## config.mk

```make
export PLATFORM = ihp-sg13g2
export DESIGN_NAME = ft2232_device_emu
export DESIGN_NICKNAME = d
export VERILOG_FILES = /design/src/rtl/ft2232_device_emu.sv
export SDC_FILE = /design/constraint.sdc
export NUM_CORES = 1
export LEC_CHECK = 0
export BUFFER_PORTS_ARGS = -buffer_cell sg13g2_buf_2
export CAP_MARGIN = 10
export CELL_PAD_IN_SITES_DETAIL_PLACEMENT = 1
export CELL_PAD_IN_SITES_GLOBAL_PLACEMENT = 1
export CORE_MARGIN = 25
export CORE_UTILIZATION = 48
export DETAILED_ROUTE_END_ITERATION = 7
export HOLD_SLACK_MARGIN = 0.15
export PLACE_DENSITY_LB_ADDON = 0.1
export REMOVE_ABC_BUFFERS = 1
export SYNTH_ARGS = -nofsm -noshare
export SYNTH_HDL_FRONTEND = slang
export SYNTH_SLANG_ARGS = --single-unit
```

## constraint.sdc

```tcl
create_clock -name fifo_clk_i -period 1.3 [get_ports fifo_clk_i]
set_input_delay 0.065 -clock fifo_clk_i [delete_from_list [all_inputs] [get_ports fifo_clk_i]]
set_output_delay 0.065 -clock fifo_clk_i [all_outputs]
set_load 0.03 [all_outputs]
```

## src/rtl/ft2232_device_emu.sv

```systemverilog
// Device-side emulation of the FT2232H 245 synchronous FIFO (channel A), with host-side valid/ready streams.
// Optional flag stalling is enabled by defining FT_EMU_STALL_EN.
module ft2232_device_emu #(
    parameter int          RX_DEPTH_LOG2 = 4,
    parameter int          TX_DEPTH_LOG2 = 4,
    parameter logic [15:0] STALL_SEED    = 16'hACE1
) (
    input  logic       fifo_clk_i,
    input  logic       reset_n_i,
    input  logic       ft_reset_n_i,
    input  logic       fifo_rd_n_i,
    input  logic       fifo_wr_n_i,
    input  logic       fifo_oe_n_i,
    output logic       fifo_rxf_n_o,
    output logic       fifo_txe_n_o,
    input  logic [7:0] fifo_data_i,
    output logic [7:0] fifo_data_o,
    output logic       fifo_data_oe_o,
    input  logic       host_rx_valid_i,
    input  logic [7:0] host_rx_data_i,
    output logic       host_rx_ready_o,
    output logic       host_tx_valid_o,
    output logic [7:0] host_tx_data_o,
    input  logic       host_tx_ready_i,
    output logic [2:0] err_o,
    input  logic       err_clr_i
);

    localparam int RX_DEPTH = 1 << RX_DEPTH_LOG2;
    localparam int TX_DEPTH = 1 << TX_DEPTH_LOG2;
    localparam logic [RX_DEPTH_LOG2:0] RX_FULL = (RX_DEPTH_LOG2 + 1)'(RX_DEPTH);
    localparam logic [TX_DEPTH_LOG2:0] TX_FULL = (TX_DEPTH_LOG2 + 1)'(TX_DEPTH);

    if (STALL_SEED == 16'h0000) begin : g_seed_check
        $error("STALL_SEED must be nonzero");
    end
    if (RX_DEPTH_LOG2 < 1 || TX_DEPTH_LOG2 < 1) begin : g_depth_check
        $error("buffer depths must be at least 2");
    end

    logic [7:0] rx_mem [RX_DEPTH];
    logic [7:0] tx_mem [TX_DEPTH];

    logic [RX_DEPTH_LOG2-1:0] rx_wr_ptr, rx_rd_ptr;
    logic [TX_DEPTH_LOG2-1:0] tx_wr_ptr, tx_rd_ptr;
    logic [RX_DEPTH_LOG2:0]   rx_count, rx_count_next;
    logic [TX_DEPTH_LOG2:0]   tx_count, tx_count_next;
    logic                     rxf_n_q, txe_n_q, rxf_n_d, txe_n_d;
    logic [2:0]               err_q, err_d, err_event;
    logic                     stall;

    logic rd_req, wr_req, oe_act, run;
    logic rx_pop, tx_push, host_rx_push, host_tx_pop;

`ifdef FT_EMU_STALL_EN
    logic [15:0] lfsr;

    always_ff @(posedge fifo_clk_i or negedge reset_n_i) begin
        if (!reset_n_i) lfsr <= STALL_SEED;
        else            lfsr <= {lfsr[14:0], lfsr[15] ^ lfsr[13] ^ lfsr[12] ^ lfsr[10]};
    end

    // The mask rides on top of the registered flags, so a stalled cycle looks exactly like empty/full.
    assign stall = (lfsr[3:0] == 4'h0);
`else
    assign stall = 1'b0;
`endif

    assign fifo_rxf_n_o   = rxf_n_q | stall;
    assign fifo_txe_n_o   = txe_n_q | stall;
    assign fifo_data_oe_o = ~fifo_oe_n_i;
    assign fifo_data_o    = rx_mem[rx_rd_ptr];
    assign host_tx_data_o = tx_mem[tx_rd_ptr];
    assign err_o          = err_q;

    assign rd_req = ~fifo_rd_n_i;
    assign wr_req = ~fifo_wr_n_i;
    assign oe_act = ~fifo_oe_n_i;
    assign run    = ft_reset_n_i;

    assign host_rx_ready_o = run & (rx_count != RX_FULL);
    assign host_tx_valid_o = run & (tx_count != '0);
    assign host_rx_push    = host_rx_valid_i & host_rx_ready_o;
    assign host_tx_pop     = host_tx_valid_o & host_tx_ready_i;

    // Master transfers are gated by the flags the master actually sees, stall mask included.
    assign rx_pop  = run & rd_req & oe_act & ~fifo_rxf_n_o;
    assign tx_push = run & wr_req & ~fifo_txe_n_o & ~oe_act & ~rd_req;

    assign err_event[0] = rd_req & fifo_rxf_n_o;
    assign err_event[1] = wr_req & fifo_txe_n_o;
    assign err_event[2] = (rd_req & ~oe_act) | (wr_req & (oe_act | rd_req));

    always_comb begin
        // NOTE: every always_comb output gets a default first so no path can infer a latch.
        rx_count_next = rx_count;
        tx_count_next = tx_count;
        err_d         = err_q;
        if (run) begin
            if (host_rx_push && !rx_pop)      rx_count_next = rx_count + (RX_DEPTH_LOG2 + 1)'(1);
            else if (!host_rx_push && rx_pop) rx_count_next = rx_count - (RX_DEPTH_LOG2 + 1)'(1);
            if (tx_push && !host_tx_pop)      tx_count_next = tx_count + (TX_DEPTH_LOG2 + 1)'(1);
            else if (!tx_push && host_tx_pop) tx_count_next = tx_count - (TX_DEPTH_LOG2 + 1)'(1);
            err_d = (err_clr_i ? 3'b000 : err_q) | err_event;
        end else begin
            rx_count_next = '0;
            tx_count_next = '0;
        end
        rxf_n_d = ~run | (rx_count_next == '0);
        txe_n_d = ~run | (tx_count_next == TX_FULL);
    end

    always_ff @(posedge fifo_clk_i or negedge reset_n_i) begin
        // NOTE: sequential state uses non-blocking assignments so all registers update from pre-edge values.
        if (!reset_n_i) begin
            rx_wr_ptr <= '0;
            rx_rd_ptr <= '0;
            tx_wr_ptr <= '0;
            tx_rd_ptr <= '0;
            rx_count  <= '0;
            tx_count  <= '0;
            rxf_n_q   <= 1'b1;
            txe_n_q   <= 1'b1;
            err_q     <= 3'b000;
        end else begin
            rx_count <= rx_count_next;
            tx_count <= tx_count_next;
            rxf_n_q  <= rxf_n_d;
            txe_n_q  <= txe_n_d;
            err_q    <= err_d;
            if (!run) begin
                rx_wr_ptr <= '0;
                rx_rd_ptr <= '0;
                tx_wr_ptr <= '0;
                tx_rd_ptr <= '0;
            end else begin
                if (host_rx_push) rx_wr_ptr <= rx_wr_ptr + RX_DEPTH_LOG2'(1);
                if (rx_pop)       rx_rd_ptr <= rx_rd_ptr + RX_DEPTH_LOG2'(1);
                if (tx_push)      tx_wr_ptr <= tx_wr_ptr + TX_DEPTH_LOG2'(1);
                if (host_tx_pop)  tx_rd_ptr <= tx_rd_ptr + TX_DEPTH_LOG2'(1);
            end
        end
    end

    // NOTE: buffer storage is deliberately not reset; emptiness is tracked by pointers and counts alone.
    always_ff @(posedge fifo_clk_i) begin
        if (host_rx_push) rx_mem[rx_wr_ptr] <= host_rx_data_i;
        if (tx_push)      tx_mem[tx_wr_ptr] <= fifo_data_i;
    end

endmodule
```

==> flow_metrics.env, run 1 <==
export IMPL_drive_gt1_share_pct=14.8
export IMPL_slowest_stage="dfrbpq_2"
export IMPL_first_global_vias=9091
export IMPL_cts_tree="done"
export IMPL_dieHeight_um=278
export IMPL_die_area_um2=77300
export IMPL_avgSynthCellArea_um2=26.5
export IMPL_leakagePower_nw=1360
export IMPL_yosysTopAreaCell="dfrbpq_1"
export IMPL_design_core_area_um2=50700
export IMPL_grt_total_usage_pct=7.17
export IMPL_globalRoutemetal3Util_pct=11.5
export IMPL_max_stage_delay_ns=0.28
export IMPL_antenna_found_initial=0
export IMPL_synth_xor_area_share_pct=1.16
export IMPL_port_buffers=48
export IMPL_synth_seq_area_share_pct=56.4
export IMPL_cts_num_sinks=287
export IMPL_status="finished, violations left"
export IMPL_period_minus_slack_ns=1.35
export IMPL_drtAntennaViolNets=0
export IMPL_slew_headroom_pct=89.3
export IMPL_maxSlewViolCount=0
export IMPL_fin_crit_sh_pct=104
export IMPL_cp_max_fo=6
export IMPL_drc=0
export IMPL_overflow=0
export IMPL_fin_skew_ns=0.00950
export IMPL_synth_comb_area_leader="multiplexers"
export IMPL_dp_hpwl_um=30600
export IMPL_placed_area_um2=27700
export IMPL_synthSimpleGateAreaFrac_pct=5.56
export IMPL_fin_util_pct=61.1
export IMPL_setup_viol=14
export IMPL_place_congestion=0.475
export IMPL_syn2layout_area_growth_pct=24.3
export IMPL_diodes=0
export IMPL_grt_max_degree=9
export IMPL_wl_per_cell_um=30.5
export IMPL_vias=8023
export IMPL_grtUsagemetal2_pct=17.8
export IMPL_worstSkewPairLatency_ns=0.31
export IMPL_grt_use_metal4_pct=0
export IMPL_synth_top_area_share_pct=56.4
export IMPL_synth_common_cells="287 x dfrbpq_1, 260 x mux2_1, 79 x mux4_1"
export IMPL_drt_wl_total_um=42300
export IMPL_drt_pass1_iter_count=4
export IMPL_final_area_um2=31000
export IMPL_peakVddDrop_uv=14200
export IMPL_max_slew_worst_pin_slew_ns=0.268
export IMPL_required_ns=1.24
export IMPL_worstPathArrival_ns=1.29
export IMPL_htreeDepth=3
export IMPL_pin_count=49
export IMPL_syn_inst=942
export IMPL_rr_startpoint="txe_n_q"
export IMPL_crit_type="flop to output pin"
export IMPL_row_count=59
export IMPL_worst_setup_path_end_kind="output pin"
export IMPL_totalPowerFinal_mw=22.2
export IMPL_busiest_layer="Metal2"
export IMPL_rsz0062_at_grt="yes"
export IMPL_ys_warn_count=1
export IMPL_drv_cap=0
export IMPL_clk_pin_slew_worst_paths_ns=0.03
export IMPL_synth_area_top_cells="dfrbpq_1 56%, mux2_1 19%, mux4_1 12%"
export IMPL_synth_mux_area_share_pct=31.0
export IMPL_layout_nets=1411
export IMPL_worst_hold_path_type="input port to flop"
export IMPL_yosys_register_bits=287
export IMPL_nWellTaps=0
export IMPL_synth_compound_area_share_pct=1.13
export IMPL_ys_types=42
export IMPL_ys_flop_type="dfrbpq_1"
export IMPL_initial_core_util_pct=49.2
export IMPL_clock_path_buffers=3
export IMPL_synthMostInstantiatedCell="dfrbpq_1"
export IMPL_crit_path_start="rx_rd_ptr[0]"
export IMPL_drtIter0Drc=324
export IMPL_syn_area_um2=24900
export IMPL_cts_root_buf="buf_8"
export IMPL_drv_fanout=0
export IMPL_n_fill_cell=2747
export IMPL_power_density_nw_per_um2=716
export IMPL_tritoncts_num_buffers=45
export IMPL_fmax_mhz=739
export IMPL_setup_ws_ns=-0.0536
export IMPL_grt_pass1_wl_um=65200
export IMPL_violations="negative setup slack"
export IMPL_hp_start="ft_reset_n_i"
export IMPL_die_w_um=278
export IMPL_via_per_inst=5.78
export IMPL_cp_start_kind="flop"
export IMPL_final_hold_violation_count=0
export IMPL_cp_cell_sequence="buf_8, mux4_1, mux4_1, buf_8"
## routing by layer
layer,share of wire [%],vias to the layer above,wire [µm]
Metal1,-,4340,-
Metal2,56,3644,23600
Metal3,44,37,18500
Metal4,0.41,2,175
Metal5,0.017,-,7
## cell families (layout without fill, tap and decap cells)
family                    after synthesis  after routing
muxes                                 339            339
DFF                                   287            287
and+or+nand+nor                       147            147
AOI/OAI and AO/OA                      28             28
buffers and inverters                 120            312
other                                   1            256
xor gates and xnor gates               20             20
## final cells by class
class	instances	area, µm²	area share (%)
inverters	16	92.5	0.299
flip-flops and latches	287	14100	45.4
repair buffers	246	3210	10.4
multi-input cells	534	9730	31.4
tie cells	256	1860	5.99
clock inverters	1	5.44	0.0176
clock buffers	49	2030	6.54
## path summary, 6_finish.rpt
kind / to / slack [ns] / depth (start not counted)
worst min register to register: tx_mem[4][5] / 0.31 / 1
worst max register to register: tx_mem[3][2] / 0.04 / 8
min in group asynchronous: err_o[0] / 0.37 / 2
worst min-delay path: tx_rd_ptr[0] / 0.18 / 4
worst max-delay path: fifo_data_o[7] / -0.05 / 4
max in group asynchronous: tx_wr_ptr[1] / 0.59 / 3
## cell usage in the layout (no fill, tap or decap), types with 5 or more instances in the layout
cell type      count
a21oi_2            5
nand2b_1           9
buf_16            46
mux2_1           260
inv_1             16
dfrbpq_2           5
nor2_2             6
nand4_1            5
nor2b_1            9
tiehi            256
dfrbpq_1         282
nand2_1           33
nor2_1            28
nand3_1           13
and2_1             7
a21oi_1            6
xnor2_1           14
buf_8             47
buf_4             33
nor3_2             7
buf_2             40
buf_1            100
o21ai_1           11
dlygate4sd3_1     28
xor2_1             6
mux4_1            79
## repair_timing
item,4_1_cts,5_1_grt
setup buffers,13,24
hold endpoints to repair,161,0
gates resized for setup,46,27
pin swaps,6,13
setup endpoints to repair,43,179
hold buffers,29,0
## through the flow
step | hold slack (ns) | instances | setup TNS (ns) | setup WS [ns]
final | 0.178 | 1389 | -0.406 | -0.0536
after global routing | 0.183 | 1389 | -2.92 | -0.148
after CTS | 0.169 | 1367 | -1.12 | -0.0933
after detailed placement | 0.281 | 1275 | -0.128 | -0.0182
after global placement | 0.274 | 1275 | 0 | 0.000657
after floorplan | 0.152 | 1093 | -9.48 | -0.559
## registers in the layout, summed over array words and instances, names as in the netlist
| register | cells |
|---|---|
| tx_count | 5 |
| err_o | 3 |
| tx_rd_ptr | 4 |
| rx_rd_ptr | 4 |
| rx_wr_ptr | 4 |
| txe_n_q | 1 |
| rxf_n_q | 1 |
| rx_count | 5 |
| rx_mem | 128 |
| tx_mem | 128 |
| tx_wr_ptr | 4 |
## worst max-delay path, delay by kind of cell (launching register included)
kind | cells | cell delay, ns
buffers and inverters | 2 | 0.23
flip-flops | 1 | 0.28
multiplexers | 2 | 0.47
## where the power goes
part	internal, mW	total (mW)	switching [mW]
combinational	1.10	1.90	0.793
clock	4.96	7.58	2.62
sequential	12.6	12.7	0.163
Power figures use the tool's default switching activity.
==> run 2: changes to the inputs <==
Settings changed: CORE_MARGIN 25 to 20, PLACE_DENSITY set to 0.77, PLACE_DENSITY_LB_ADDON 0.1 to not set.
==> run 2 against run 1 <==
The flow still finishes with violations (negative setup slack); clock-buffer cell count stayed put; worst setup slack lost 0.046 ns; via count increased by 3.8%; hold slack better by 0.0047 ns; die area is 7.1% lower; total power is essentially flat; flip-flop and latch count is the same; cell count grew 0.22%; combinational power barely moved; sequential power hardly changed; first-iteration DRC count is 28% higher; sequential share of layout area down 0.15 points; critical path type is now input port to flop; largest power group unchanged.
==> flow_metrics.env, run 2 (synthesized netlist as in run 1, its figures left out) <==
export IMPL_status="finished, violations left"
export IMPL_dieHeight_um=268
export IMPL_max_stage_delay_ns=0.34
export IMPL_cp_max_fo=5
export IMPL_cp_start_kind="input port"
export IMPL_cts_num_sinks=287
export IMPL_cp_cell_sequence="dlygate4sd3_1, buf_2, nand3_1, buf_2, nor4_2, a21oi_2, a221oi_1, nand4_1, and2_1"
export IMPL_vias=8331
export IMPL_final_area_um2=31100
export IMPL_leakagePower_nw=1350
export IMPL_layout_nets=1414
export IMPL_rsz0062_at_grt="yes"
export IMPL_slowest_stage="dlygate4sd3_1"
export IMPL_initial_core_util_pct=49.2
export IMPL_final_common_cell="dfrbpq_1"
export IMPL_nWellTaps=0
export IMPL_setup_ws_ns=-0.100
export IMPL_drt_wl_total_um=44600
export IMPL_period_minus_slack_ns=1.40
export IMPL_crit_type="input port to flop"
export IMPL_drc=0
export IMPL_fmax_mhz=714
export IMPL_die_area_um2=71800
export IMPL_tritoncts_num_buffers=45
export IMPL_syn2layout_area_growth_pct=24.7
export IMPL_required_ns=1.49
export IMPL_overflow=0
export IMPL_clock_path_buffers=3
export IMPL_final_cell_count_no_fill=1392
export IMPL_antenna_found_initial=0
export IMPL_first_global_vias=9384
export IMPL_via_per_inst=5.98
export IMPL_port_buffers=48
export IMPL_holdPathStages=4
export IMPL_placed_area_um2=27700
export IMPL_die_w_um=268
export IMPL_worst_hold_path_type="input port to flop"
export IMPL_drv_fanout=0
export IMPL_drtAntennaViolNets=0
export IMPL_fin_crit_sh_pct=108
export IMPL_maxSlewViolCount=0
export IMPL_worstSkewPairLatency_ns=0.31
export IMPL_max_slew_worst_pin_slew_ns=0.264
export IMPL_dp_hpwl_um=32000
export IMPL_drt_pass1_iter_count=4
export IMPL_reg_top3="rx_mem: 128 flops, tx_mem: 128 flops"
export IMPL_worstPathArrival_ns=1.59
export IMPL_dp_cells=1281
export IMPL_place_congestion=0.476
export IMPL_slew_headroom_pct=89.5
export IMPL_cts_tree="done"
export IMPL_grt_max_degree=9
export IMPL_final_cell_mix="281 x dfrbpq_1, 260 x mux2_1, 256 x tiehi"
export IMPL_grt_pass1_wl_um=68800
export IMPL_pin_count=49
export IMPL_worst_setup_path_end_kind="flop"
export IMPL_wl_per_cell_um=32.1
export IMPL_fin_skew_ns=0.0128
export IMPL_drv_cap=0
export IMPL_clk_pin_slew_worst_paths_ns=0.03
export IMPL_row_count=59
export IMPL_r2r_worst_path_cells=7
export IMPL_drtIter0Drc=416
export IMPL_design_core_area_um2=50700
export IMPL_power_density_nw_per_um2=714
export IMPL_setup_viol=18
export IMPL_violations="negative setup slack"
export IMPL_diodes=0
export IMPL_cts_root_buf="buf_8"
export IMPL_peakVddDrop_uv=19900
export IMPL_htreeDepth=3
export IMPL_grt_total_usage_pct=8.09
export IMPL_final_hold_violation_count=0
export IMPL_cpMostUsedCell="buf_2"
export IMPL_drive_gt1_share_pct=16.2
[run 2: final cells by class]
| type | count | area (µm²) |
|---|---|---|
| Fill cell | 2738 | 19600 |
| Sequential cell | 287 | 14100 |
| Multi-Input combinational cell | 534 | 9750 |
| Timing Repair Buffer | 249 | 3300 |
| Clock buffer | 49 | 2030 |
| Tie cell | 256 | 1860 |
| Inverter | 16 | 92.5 |
| Clock inverter | 1 | 5.44 |
[run 2: final timing paths]
| check | end | startpoint | slack, ns |
|---|---|---|---|
| max in group asynchronous | tx_count[0] | reset_n_i | 0.62 |
| worst max register to register | txe_n_q | txe_n_q | -0.07 |
| worst min-delay path | tx_wr_ptr[0] | ft_reset_n_i | 0.18 |
| min in group asynchronous | rx_count[3] | reset_n_i | 0.37 |
| worst min register to register | rx_mem[9][6] | rx_mem[9][6] | 0.31 |
| worst max-delay path | txe_n_q | fifo_rd_n_i | -0.1 |
[run 2: layer usage]
metal   wire length, µm  share of wire (%)  vias up  track usage (%)
Metal5                0                  0        -                0
Metal1                -                  -     4351                -
Metal3            18300                 41       69             12.5
Metal2            25800                 58     3911             20.6
Metal4              522                1.2        0           0.0954
[run 2: worst max-delay path, delay by kind of cell]
kind	cells	cell delay [ns]
AND/OR/NAND/NOR	4	0.66
buffers and inverters	3	0.56
AO/OA/AOI/OAI	2	0.29
[run 2: through the flow]
step | hold slack (ns) | worst slack (ns) | setup TNS (ns) | total power [mW] | util [%]
floorplan | 0.152 | -0.559 | -9.48 | 14.0 | -
finish | 0.182 | -0.100 | -0.519 | 22.2 | 61.3
global route | 0.180 | -0.163 | -2.70 | 22.8 | 61.3
global placement | 0.272 | 0.00546 | 0 | 14.5 | 54.5
detailed placement | 0.284 | -0.0522 | -0.732 | 14.5 | 54.5
CTS | 0.153 | -0.109 | -1.17 | 22.3 | 60.3
[run 2: timing repair]
action / in CTS / in global routing
endpoints found under the setup margin: 60 / 200
setup buffers: 12 / 23
pin swaps: 4 / 15
resized for setup: 45 / 54
hold buffers: 27 / 0
endpoints found under the hold margin: 190 / 0
[run 2: power breakdown]
part           internal (mW)  switching (mW)
logic                   1.11           0.811
registers               12.6           0.166
clock network           4.96            2.59
==> run 3: changes to the inputs <==
Settings changed: CORE_UTILIZATION 48 to 49, CTS_BUF_LIST set to sg13g2_buf_4 sg13g2_buf_8, PLACE_DENSITY 0.77 to 0.78.
==> run 3 against run 2 <==
The flow still finishes with violations (negative setup slack); die area fell by 1.7%; first-iteration DRC count fell by 31%; combinational power fell by 3%; clock power fell by 35%; sequential power barely moved; hold slack got worse by 0.039 ns; cell area fell by 4.1%; largest power group unchanged.
==> flow_metrics.env, run 3 (synthesized netlist as in run 1, its figures left out) <==
export IMPL_status="finished, violations left"
export IMPL_violations="negative setup slack"
export IMPL_grtUsagemetal2_pct=20.0
export IMPL_leakagePower_nw=1320
export IMPL_fin_util_pct=60.4
export IMPL_via_per_inst=5.89
export IMPL_dp_hpwl_um=30500
export IMPL_cts_tree="done"
export IMPL_final_hold_violation_count=0
export IMPL_overflow=0
export IMPL_pin_count=49
export IMPL_grt_use_metal4_pct=0
export IMPL_worst_hold_path_type="input port to flop"
export IMPL_drt_pass1_iter_count=4
export IMPL_drc=0
export IMPL_setup_ws_ns=-0.0501
export IMPL_slew_headroom_pct=87.8
export IMPL_fmax_mhz=741
export IMPL_wl_per_cell_um=30.5
export IMPL_cpMostUsedCell="mux4_1"
export IMPL_vias=8062
export IMPL_fin_crit_sh_pct=104
export IMPL_dp_cells=1268
export IMPL_layout_nets=1390
export IMPL_busiest_layer="Metal2"
export IMPL_clock_path_buffers=3
export IMPL_maxSlewViolCount=0
export IMPL_worst_setup_path_end_kind="output pin"
export IMPL_reg_top3="rx_mem: 128 flops, tx_mem: 128 flops"
export IMPL_drt_wl_total_um=41700
export IMPL_cp_start_kind="flop"
export IMPL_required_ns=1.24
export IMPL_die_w_um=266
export IMPL_rsz0062_at_grt="yes"
export IMPL_design_core_area_um2=49400
export IMPL_final_common_cell="dfrbpq_1"
export IMPL_cp_cell_sequence="buf_16, buf_2, mux4_1, mux4_1, buf_4"
export IMPL_htreeDepth=3
export IMPL_dpl_worst_slack_ns=0.00266
export IMPL_drive_gt1_share_pct=14.5
export IMPL_setup_viol=9
export IMPL_clk_pin_slew_worst_paths_ns=0.03
export IMPL_final_cell_mix="282 x dfrbpq_1, 260 x mux2_1, 256 x tiehi"
export IMPL_totalPowerFinal_mw=19.5
export IMPL_place_congestion=0.477
export IMPL_crit_type="flop to output pin"
export IMPL_power_density_nw_per_um2=655
export IMPL_drv_cap=0
export IMPL_reg2reg_setup_slack_ns=0.06
export IMPL_max_slew_worst_pin_slew_ns=0.305
export IMPL_final_cell_count_no_fill=1368
export IMPL_port_buffers=48
export IMPL_row_count=58
export IMPL_max_stage_delay_ns=0.26
export IMPL_antenna_found_initial=0
export IMPL_worstSkewPairLatency_ns=0.29
export IMPL_fin_skew_ns=0.0102
export IMPL_grt_max_degree=9
export IMPL_nWellTaps=0
export IMPL_tritoncts_num_buffers=45
export IMPL_drtAntennaViolNets=0
export IMPL_cp_max_fo=7
export IMPL_die_area_um2=70600
export IMPL_grt_total_usage_pct=7.90
export IMPL_cts_root_buf="buf_8"
export IMPL_holdWs_ns=0.143
export IMPL_cts_num_sinks=287
export IMPL_period_minus_slack_ns=1.35
export IMPL_syn2layout_area_growth_pct=19.6
export IMPL_peakVddDrop_uv=11100
export IMPL_globalRoutemetal3Util_pct=12.4
export IMPL_worstPathArrival_ns=1.29
export IMPL_dieHeight_um=266
export IMPL_drv_fanout=0
export IMPL_first_global_vias=9123
export IMPL_grt_pass1_wl_um=65000
export IMPL_diodes=0
export IMPL_initial_core_util_pct=50.5
export IMPL_slowest_stage="mux4_1"
export IMPL_drtIter0Drc=285
run 3: cell count changes in the layout (fill, tap and decap cells not counted), sizes merged:
| cell | delta |
|---|---|
| buf | -24 |
| dlygate4sd2 | +1 |
| dlygate4sd3 | -1 |
run 3: per-stage QoR:
step / instance area (µm²) / TNS (ns)
CTS: 29600 / -1.14
global placement: 27600 / 0
detailed placement: 27600 / 0
floorplan: 25700 / -9.48
finish: 29800 / -0.205
global route: 29800 / -1.72
run 3: routing by layer:
layer	up-vias	wire [µm]
Metal5	-	4
Metal4	3	182
Metal3	43	17800
Metal2	3712	23700
Metal1	4304	-
run 3: area by class of cell:
| cell class | count | area (µm²) |
|---|---|---|
| Timing Repair Buffer | 225 | 2930 |
| Clock inverter | 1 | 5.44 |
| Sequential cell | 287 | 14100 |
| Inverter | 16 | 92.5 |
| Clock buffer | 49 | 1160 |
| Multi-Input combinational cell | 534 | 9720 |
| Fill cell | 2701 | 19500 |
| Tie cell | 256 | 1860 |
run 3: path summary, 6_finish.rpt:
kind | cells after the start | start | end
max reg2reg | 7 | rx_count[0] | rx_mem[12][5]
min reg2reg | 1 | tx_mem[12][1] | tx_mem[12][1]
max in group asynchronous | 3 | reset_n_i | rx_wr_ptr[1]
min in group asynchronous | 2 | reset_n_i | rx_count[4]
max | 5 | rx_rd_ptr[1] | fifo_data_o[3]
min | 4 | ft_reset_n_i | rx_rd_ptr[3]
run 3: timing repair:
item | in CTS | in global routing
cloned | 0 | 0
setup endpoints to repair | 23 | 156
resized for setup | 42 | 18
setup buffers | 9 | 15
hold endpoints to repair | 149 | 0
pin swaps | 1 | 9
hold buffers | 28 | 0
run 3: power by group:
group | internal (mW) | switching (mW)
clock | 2.78 | 2.17
combinational | 1.07 | 0.799
sequential | 12.5 | 0.168
total | 16.4 | 3.14
run 3: critical path: cells and delay by family, from the launching register on:
family,cells,cell delay (ns)
muxes,2,0.50
DFF,1,0.21
buffers and inverters,3,0.29
